File: src/rtl/pwm_duty_ramp.sv
// pwm_duty_ramp: slews the pwm duty word toward a target once per PWM period (optional PWM_RAMP_PRESCALE_EN slows updates to every PRESCALE-th period).
module pwm_duty_ramp #(
  parameter int N = 9
`ifdef PWM_RAMP_PRESCALE_EN
  , parameter int PRESCALE = 4
`endif
) (
  input  logic         clk,
  input  logic         reset,
  input  logic [N-1:0] target,
  input  logic         target_valid,
  input  logic [N-1:0] step,
  input  logic         hold,
  output logic [N-1:0] duty,
  output logic         period_tick,
  output logic         ramping,
  output logic         at_target
);
  typedef enum logic [1:0] {IDLE, UP, DOWN} state_t;
  state_t state, state_next;
  logic [N-1:0] cnt, tgt_reg, tgt_next, duty_next, up_val, dn_val;
  logic [N:0] sum, diff;
  logic upd;
  assign period_tick = &cnt;
  assign ramping = state != IDLE;
  assign at_target = state == IDLE;
`ifdef PWM_RAMP_PRESCALE_EN
  logic [7:0] psc;
  logic psc_last;
  assign psc_last = psc == 8'(PRESCALE - 1);
  always_ff @(posedge clk)
    if (reset) psc <= '0;
    else if (period_tick) psc <= psc_last ? '0 : psc + 8'd1;
  assign upd = period_tick && !hold && psc_last;
`else
  assign upd = period_tick && !hold;
`endif
  // N+1-bit sum/difference so overshoot past the target or the rails clamps instead of wrapping
  always_comb begin
    sum = {1'b0, duty} + {1'b0, step};
    diff = {1'b0, duty} - {1'b0, step};
    up_val = (sum >= {1'b0, tgt_reg}) ? tgt_reg : sum[N-1:0];
    dn_val = (diff[N] || diff <= {1'b0, tgt_reg}) ? tgt_reg : diff[N-1:0];
    tgt_next = target_valid ? target : tgt_reg;
    duty_next = !upd ? duty : (step == '0) ? tgt_reg : (duty < tgt_reg) ? up_val : (duty > tgt_reg) ? dn_val : duty;
    state_next = (duty_next < tgt_next) ? UP : (duty_next > tgt_next) ? DOWN : IDLE;
  end
  always_ff @(posedge clk)
    if (reset) begin
      cnt <= '0;
      tgt_reg <= '0;
      duty <= '0;
      state <= IDLE;
    end else begin
      cnt <= cnt + 1'b1;
      tgt_reg <= tgt_next;
      duty <= duty_next;
      state <= state_next;
    end
endmodule

File: config.mk
export PLATFORM = asap7
export DESIGN_NAME = pwm_duty_ramp
export DESIGN_NICKNAME = d
export VERILOG_FILES = /design/src/rtl/pwm_duty_ramp.sv
export SDC_FILE = /design/constraint.sdc
export NUM_CORES = 1
export LEC_CHECK = 0
export BUFFER_PORTS_ARGS = -buffer_cell BUFx2_ASAP7_75t_R
export CAP_MARGIN = 0
export CORE_ASPECT_RATIO = 1.75
export CORE_MARGIN = 3
export CORE_UTILIZATION = 35
export CORNER = TC
export CTS_CLUSTER_SIZE = 14
export DETAILED_ROUTE_END_ITERATION = 8
export SLEW_MARGIN = 15
export SYNTH_ARGS = -nofsm -noshare
export SYNTH_HDL_FRONTEND = slang
export SYNTH_SLANG_ARGS = --single-unit
File: constraint.sdc
# times in ps, capacitances in fF
create_clock -name clk -period 2160 [get_ports clk]
set_input_delay 432 -clock clk [delete_from_list [all_inputs] [get_ports clk]]
set_output_delay 432 -clock clk [all_outputs]
set_load 10 [all_outputs]
== Word-level counts from Yosys, hierarchy flattened ==
Index checks and enable logic that the tools add are counted.

* Register bits after elaboration: 29
* Word-level logic and storage cells: 31
* Output and inout port bits: 12
* Input bits: 22

* Mux-type cells: 9
* Add/subtract/negate cells: 3
* Reduce and logical (&&, ||, !) cells: 8
* Magnitude comparators: 6

{| class="wikitable"
|+ Operators by type and width
! operator !! count
|-
| $mux W9 || 7
|-
| $gt A9 B9 Y1 || 2
|-
| $lt A9 B9 Y1 || 2
|-
| $add A9 B9 Y10 || 1
|-
| $ge A10 B9 Y1 || 1
|-
| $le A10 B9 Y1 || 1
|-
| $sub A9 B9 Y10 || 1
|-
| $add A9 B1 Y9 const B || 1
|-
| $logic_not A9 Y1 || 1
|-
| $reduce_and A9 Y1 || 1
|-
| $logic_not A2 Y1 || 1
|-
| $mux W2 || 1
|-
| $reduce_bool A2 Y1 || 1
|-
| $reduce_or A2 Y1 || 1
|-
| $logic_and A1 B1 Y1 || 1
|-
| $logic_not A1 Y1 || 1
|-
| $logic_or A1 B1 Y1 || 1
|-
| $mux W1 || 1
|}

== Logic depth before layout (Yosys ltp) ==
Gate-level depths: netlist (run 1).

* Word-level depth: 11
* Depth in mapped cells: 22
* Gate-level depth less buffers: 20

== Worst setup path before layout (run 1) ==
OpenSTA, ideal clock, no wires.

* Path kind: in2reg
* Start point: input port step[0]
* End point: register state[0]
* Path slack: 1065.2 ps
* Arrival: 1076.6 ps
* Path buffers: 2
* Stages on the path: 21
* Required time: 2141.7 ps
* Library setup time: 18.3 ps
* Cell sequence: BUFx6f NAND2x1 FAx1 MAJx2 AO211x2 AND2x2 MAJx2 MAJx2 FAx1 OA21x2 OA211x2 OR3x1 AO21x1 BUFx6f AND4x1 OR3x1 OA211x2 OA33x2 MAJx2 AOI221x1 AND2x2

* Cells in the longest elaborated chain, start to end: 10
* Elaborated cells between the ends (all ways): 14

{| class="wikitable"
|+ RTL lines
! element !! RTL line !! source
|-
| start, declared || 12 || <nowiki>input logic [N-1:0] step,</nowiki>
|-
| $sub A9 B9 Y10 || 41 || <nowiki>diff = {1'b0, duty} - {1'b0, step};</nowiki>
|-
| $le A10 B9 Y1 || 43 || <nowiki>dn_val = (diff[N] || diff <= {1'b0, tgt_reg}) ? tgt_reg : diff[N-1:0];</nowiki>
|-
| $logic_or A1 B1 Y1 || 43 ||
|-
| $mux W9 || 43 ||
|-
| $mux W9 (2 in a row) || 45 || <nowiki>duty_next = !upd ? duty : (step == '0) ? tgt_reg : (duty < tgt_reg) ? up_val : (duty > tgt_reg) ? dn_val : dut ...</nowiki>
|-
| $mux W9 (*) (2 in a row) || 45 ||
|-
| $lt A9 B9 Y1 (*) || 46 || <nowiki>state_next = (duty_next < tgt_next) ? UP : (duty_next > tgt_next) ? DOWN : IDLE;</nowiki>
|-
| $mux W1 (*) || 46 ||
|-
| end signal, assigned || 58 || <nowiki>state <= state_next;</nowiki>
|-
| end, declared || 20 || <nowiki>state_t state, state_next;</nowiki>
|}

Every way passes the cells marked *; elsewhere a longest branch is shown, timed or not.
A chain may end at the register's enable or synchronous reset.

== Final worst setup path (run 1) ==
* Start point: input port step[0]
* End point: register state[1]

* Cells in the longest elaborated chain, start to end: 10
* Elaborated cells between the ends (all ways): 16

{| class="wikitable"
|+ RTL lines
! element !! RTL line
|-
| $sub A9 B9 Y10 || 41
|-
| $le A10 B9 Y1 || 43
|-
| $logic_or A1 B1 Y1 || 43
|-
| $mux W9 || 43
|-
| $mux W9 (2 in a row) || 45
|-
| $mux W9 (*) (2 in a row) || 45
|-
| $gt A9 B9 Y1 / $lt A9 B9 Y1 (equally long branches) || 46
|-
| $mux W2 / $reduce_or A2 Y1 (equally long branches) || -
|}

Marked as above.

==> results of run 1 <==
-- cell usage after synthesis, drive strengths merged (4+ instances only) --
library cell / number
FA: 4
OA222: 5
OR3: 31
MAJ: 16
INV: 34
OR2: 18
XOR2: 13
OA31: 6
AOI21: 6
AOI221: 5
NOR2: 24
AO211: 10
AO32: 4
OAI21: 15
OA211: 21
DFFHQN: 29
AND2: 34
OA22: 4
NOR3: 5
AOI22: 5
BUF: 35
XNOR2: 21
AO21: 23
NAND2: 28
AND3: 23
AO22: 9
AOI211: 6
OA21: 27
AND4: 8
AO221: 11
-- area by class of cell --
type / instances / area [µm²]
Sequential cell: 29 / 8.456
Fill cell: 874 / 104.1
Tap cell: 126 / 3.674
Timing Repair Buffer: 33 / 2.406
Multi-Input combinational cell: 396 / 47.20
Clock buffer: 7 / 0.6998
Inverter: 34 / 1.560
-- metrics by stage --
stage	hold WS, ps	std cells	total power (µW)	setup slack, ps
after floorplan	63.53	494	33.27	1065
after global placement	64.84	618	34.86	1008
after detailed placement	65.20	618	35.02	990.2
after CTS	66.40	625	45.17	1049
after global routing	68.99	625	46.43	1024
final	65.82	625	45.11	1039
-- layer usage --
metal	track usage, %	routed length, µm
M2	8.530	512
M3	11.95	921
M4	0.9289	73
M5	1.576	54
M6	0	0
M7	0	0
-- kinds of logic after synthesis --
logic type / Yosys count / synth area share [%]
xor gates and xnor gates: 34 / 9.121
buffers and inverters: 69 / 8.377
AOI/OAI and AO/OA: 163 / 36.20
and+or+nand+nor: 179 / 27.58
DFF: 29 / 13.92
adders and majority gates: 20 / 4.801
-- path summary, 6_finish.rpt --
path,slack [ps],cells past startpoint,end,start
setup reg to reg,1329,20,state[1]$_SDFF_PP0_,duty[1]$_SDFF_PP0_
hold / removal,66,2,cnt[3]$_SDFF_PP0_,cnt[3]$_SDFF_PP0_
setup / recovery,1039,21,state[1]$_SDFF_PP0_,step[0]
hold reg to reg,66,2,cnt[3]$_SDFF_PP0_,cnt[3]$_SDFF_PP0_
-- power by group --
part / switching, µW / total, µW / internal (µW) / leakage, µW
Combinational: 9.11 / 16.9 / 7.69 / 0.0472
Clock: 5.12 / 10.6 / 5.47 / 0.000801
Sequential: 1.29 / 17.7 / 16.4 / 0.00643
-- worst register-to-register path: stages, from the launching register on --
cell      delay, ps
DFFHQNx1         83
INVx1            45
FAx1             70
MAJx2            44
AO211x2          31
AND2x2           21
MAJx2            23
MAJx2            26
FAx1             79
INVx1            32
OAI21x1          17
AO221x1          41
OA31x2           44
OR3x2            56
OA222x2          39
OA211x2          37
OA22x2           33
XNOR2x1          17
AND5x2           36
AOI221x1         26
AOI211x1         19
==> qor.yml, run 1 <==
critical_path:
  crit_chain: "BUFx2 -> NAND2x1 -> FAx1 -> MAJx2 -> AO211x2 -> AND2x2 -> MAJx2 -> MAJx2 -> FAx1 -> INVx1 -> OAI21x1 -> AO221x1 -> OA31x2 -> OR3x2 -> OA222x2 -> OA211x2 -> OA22x2 -> XNOR2x1 -> AND5x2 -> AOI221x1 -> AOI211x1"
  cp_top_family: "compound AO/OA/AOI/OAI gates"
  cp-end-kind: "flop"
  cp_common_cell: "MAJx2"
  start_kind: "input pin"
  crit_fanout: 11
  critPathBufInv: 2
  cpMaxStageDelayCell: "FAx1"
  path_class: "in2reg"
  worstPathRequired_ps: 2198
  slowest_delay_ps: 79
  crit_arrival_ps: 1158
timing:
  fin_setup_tns_ps: 0
  fin_crit_sh_pct: 51.88
  worst_slew_pin_slew_ps: 204.2
  fmax_mhz: 892.4
  hold_viol: 0
  fin_crit_ps: 1121
  skew_ps: 3.130
  maxSlewViolCount: 0
  rsz0062_at_grt: "no"
  setup_viol: 0
  slew_headroom_pct: 36.19
clock_tree:
  post_cts_resized: 0
  postCtsSetupBuffers: 0
  cts_tree: "built"
  cts_buffer_depth: 2
  clock_latency_ps: 53
  clk_pin_slew_worst_paths_ps: 18
  htreeDepth: 2
  cts_root_buf: "BUFx4"
  clkSinkCount: 29
  ctsHoldBuffers: 0
  cts_buffers: 5
global_routing:
  globalRouteOverflowTotal: 0
  grt_pass1_vias: 4344
  grt_usage_pct: 4.867
  grt_pass1_wl_mm: 2.326
  grt_max_degree: 25
cells_and_area:
  layout_common_cells: "AND2x2 (34), BUFx2 (34), INVx1 (30)"
  fin_util_pct: 38.07
  fin_nets: 525
  stdcell_area_um2: 63.99
  areaGrowthSynthToFinish_pct: 5.353
  diodes: 0
  drive_gt1_share_pct: 44.69
routing:
  via_per_inst: 7.406
  drc: 0
  finalWirelength_mm: 1.562
  avgRoutedWirePerCell_um: 2.499
  vias: 4629
  drt_first_pass_iters: 4
  postRouteAntennaNets: 0
  first_iter_violations: 114
pwr:
  p_leak_uw: 0.05444
  vdd_drop_max_mv: 0.3566
  powerDensity_nw_per_um2: 705.0
floorplanning:
  die_h_um: 23.43
  start_util_pct: 36.13
  dieWidth_um: 15.96
  num_rows: 63
  fp.coreArea_um2: 168.1
  ioPinCount: 34
  die_area_um2: 373.8
run_status:
  status: "finished, final reports clean"
yosys:
  avgSynthCellArea_um2: 0.1230
  yosys.area.top_type: "DFFHQNx1"
  ys_seq_area_share_pct: 13.92
  syn_area_um2: 60.74
  synth_nets: 520
  synthDistinctLibCells: 48
  ys_ff_latch: 29
  synth.top_cell.area_share_pct: 13.92
  syn_inst: 494
  async_flop_share_pct: 0
  synth_top_flop_cell: "DFFHQNx1"
  synth.area.top_cells: "DFFHQNx1 (14%), AND2x2 (4.9%), OA21x2 (4.5%)"
  yosysWarningCount: 1
placed_design:
  port_buffers: 33
  gp_congestion: 0.5866
  dp_hpwl_mm: 1.318
  place_area_um2: 63.29
run:
  maxCapViolCount: 0
min_path:
  worstHoldPathType: "reg2reg"
(Power assumes the default switching activity.)
==> inputs of run 2 (changes only) <==
==> constraint.sdc (replaced) <==
# times in ps, capacitances in fF
create_clock -name clk -period 1160 [get_ports clk]
set_input_delay 232 -clock clk [delete_from_list [all_inputs] [get_ports clk]]
set_output_delay 232 -clock clk [all_outputs]
set_load 10 [all_outputs]
==> qor.yml, run 2 (synthesis gave the netlist of run 1 again) <==
timing:
  skew_ps: 3.513  # +0.3827 ps
  fin_setup_tns_ps: 0  # unchanged
  fin_crit_ps: 916.3
  fmax_mhz: 1091
  maxSlewViolCount: 0  # unchanged
  rsz0062_at_grt: "no"
  hold_viol: 0  # unchanged
  fin_crit_sh_pct: 78.99
  slew_headroom_pct: 35.63  # -0.56 points
  worst_slew_pin_slew_ps: 206.0  # +1.788 ps
  setup_viol: 0  # unchanged
critical_path:
  path_class: "in2reg"
  r2r_cells: 20  # unchanged
  r2r-end: "state[1]$_SDFF_PP0_"
  cp_common_cell: "MAJx2"
  crit_chain: "BUFx2 -> NAND2x1 -> FAx1 -> MAJx2 -> AO211x2 -> AND2x2 -> MAJx2 -> MAJx2 -> FAx1 -> INVx1 -> OAI21x1 -> AO221x1 -> OA31x2 -> OR3x2 -> OA222x2 -> OA211x2 -> OA22x2 -> XNOR2x1 -> AND5x2 -> AOI221x1 -> AOI211x1"
  cpMaxStageDelayCell: "FAx1"
  cp-end-kind: "flop"
  crit_end: "state[1]$_SDFF_PP0_"
  start_kind: "input pin"
  crit_arrival_ps: 954  # -205 ps
  slowest_delay_ps: 79  # about the same
  startpoint: "step[0]"
  crit_fanout: 11  # unchanged
  r2r-start: "duty[1]$_SDFF_PP0_"
  ff2ff_setup_slack_ps: 332  # -997 ps
  worstPathRequired_ps: 1197  # -1000 ps
cells_and_area:
  stdcell_area_um2: 63.99  # unchanged
  layout_common_cells: "AND2x2 (34), BUFx2 (34), INVx1 (30)"
  fillCellCount: 861  # -1.5%
  drive_gt1_share_pct: 44.69  # unchanged
  areaGrowthSynthToFinish_pct: 5.353  # unchanged
  diodes: 0  # unchanged
  fin_nets: 525  # unchanged
  fin_util_pct: 38.07  # unchanged
run:
  maxCapViolCount: 0  # unchanged
routing:
  first_iter_violations: 88  # -23%
  avgRoutedWirePerCell_um: 2.488  # -0.45%
  vias: 4567  # -1.3%
  finalWirelength_mm: 1.555  # -0.45%
  drt_first_pass_iters: 5  # +1
  postRouteAntennaNets: 0  # unchanged
  drc: 0  # unchanged
  via_per_inst: 7.307  # -1.3%
floorplanning:
  start_util_pct: 36.13  # unchanged
  die_h_um: 23.43  # unchanged
  fp.coreArea_um2: 168.1  # unchanged
  die_area_um2: 373.8  # unchanged
  ioPinCount: 34  # unchanged
  num_rows: 63  # unchanged
  dieWidth_um: 15.96  # unchanged
min_path:
  worstHoldPathType: "reg2reg"
placed_design:
  place_area_um2: 63.29  # unchanged
  port_buffers: 33  # unchanged
  dp_hpwl_mm: 1.318  # about the same
  gp_congestion: 0.5856  # -0.17%
global_routing:
  grt_pass1_vias: 4387  # +0.99%
  grt_usage_pct: 4.882  # +0.014 points
  grt_max_degree: 25  # unchanged
  grt_pass1_wl_mm: 2.347  # +0.90%
  globalRouteOverflowTotal: 0  # unchanged
run_status:
  status: "finished, final reports clean"
clock_tree:
  htreeDepth: 2  # unchanged
  clk_pin_slew_worst_paths_ps: 19  # about the same
  cts_root_buf: "BUFx4"
  post_cts_resized: 0  # unchanged
  cts_buffer_depth: 2  # unchanged
  cts_buffers: 5  # unchanged
  clock_latency_ps: 54  # about the same
  clkSinkCount: 29  # unchanged
  ctsHoldBuffers: 0  # unchanged
  postCtsSetupBuffers: 0  # unchanged
  cts_tree: "built"
pwr:
  vdd_drop_max_mv: 0.6584  # +85%
  powerDensity_nw_per_um2: 1313  # +86%
  p_leak_uw: 0.05444  # unchanged
## run 2: cell counts in the layout (fill, tap and decap cells not counted)
No cell type changed its count.
## run 2: worst min path at each step
stage	start	end	slack (ps)	depth (start not counted)
2_1_floorplan	cnt[5]$_SDFF_PP0_	cnt[5]$_SDFF_PP0_	64	2
3_3_place_gp	cnt[5]$_SDFF_PP0_	cnt[5]$_SDFF_PP0_	65	2
3_5_place_dp	cnt[5]$_SDFF_PP0_	cnt[5]$_SDFF_PP0_	65	2
4_1_cts	cnt[5]$_SDFF_PP0_	cnt[5]$_SDFF_PP0_	66	2
5_1_grt	cnt[5]$_SDFF_PP0_	cnt[5]$_SDFF_PP0_	69	2
6_report	cnt[3]$_SDFF_PP0_	cnt[3]$_SDFF_PP0_	66	2
## run 2: stage by stage
| step | hold slack [ps] | cells | setup slack (ps) | power, µW |
|---|---|---|---|---|
| 6_report | 65.90 | 625 | 243.7 | 84.01 |
| 5_1_grt | 68.64 | 625 | 225.2 | 86.56 |
| 4_1_cts | 65.82 | 625 | 250.6 | 84.38 |
| 3_5_place_dp | 65.20 | 618 | 191.9 | 65.15 |
| 3_3_place_gp | 64.83 | 618 | 208.2 | 64.86 |
| 2_1_floorplan | 63.53 | 494 | 265.2 | 61.91 |
## run 2: layout make-up
| class | count | area (µm²) | area share, % |
|---|---|---|---|
| clock buffer | 7 | 0.6998 | 1.094 |
| sequential | 29 | 8.456 | 13.21 |
| timing repair buffer | 33 | 2.406 | 3.759 |
| inverter | 34 | 1.560 | 2.438 |
| multi-input combinational | 396 | 47.20 | 73.75 |
| tap | 126 | 3.674 | 5.742 |
## run 2: power breakdown
| part | switching, µW | leakage, µW | internal [µW] |
|---|---|---|---|
| clock | 9.63 | 0.000801 | 10.2 |
| combinational | 17.0 | 0.0472 | 14.3 |
| sequential | 2.39 | 0.00643 | 30.5 |
## run 2: layer usage
| metal | wire (µm) | up-vias | part of all wire, % | global-route usage, % |
|---|---|---|---|---|
| M4 | 79 | 31 | 5.1 | 0.9502 |
| M3 | 917 | 174 | 59 | 11.98 |
| M2 | 511 | 2562 | 33 | 8.706 |
| M7 | 0 | - | 0 | 0 |
| M6 | 0 | 0 | 0 | 0 |
| M5 | 46 | 0 | 3.0 | 1.400 |
| M1 | - | 1800 | - | - |
## run 2: critical path: cells and delay by family
| family | cells | cell delay, ps |
|---|---|---|
| compound gates | 9 | 280 |
| xor+xnor | 1 | 16 |
| simple gates | 4 | 131 |
| buf+inv | 2 | 57 |
| fa+ha+maj | 5 | 233 |
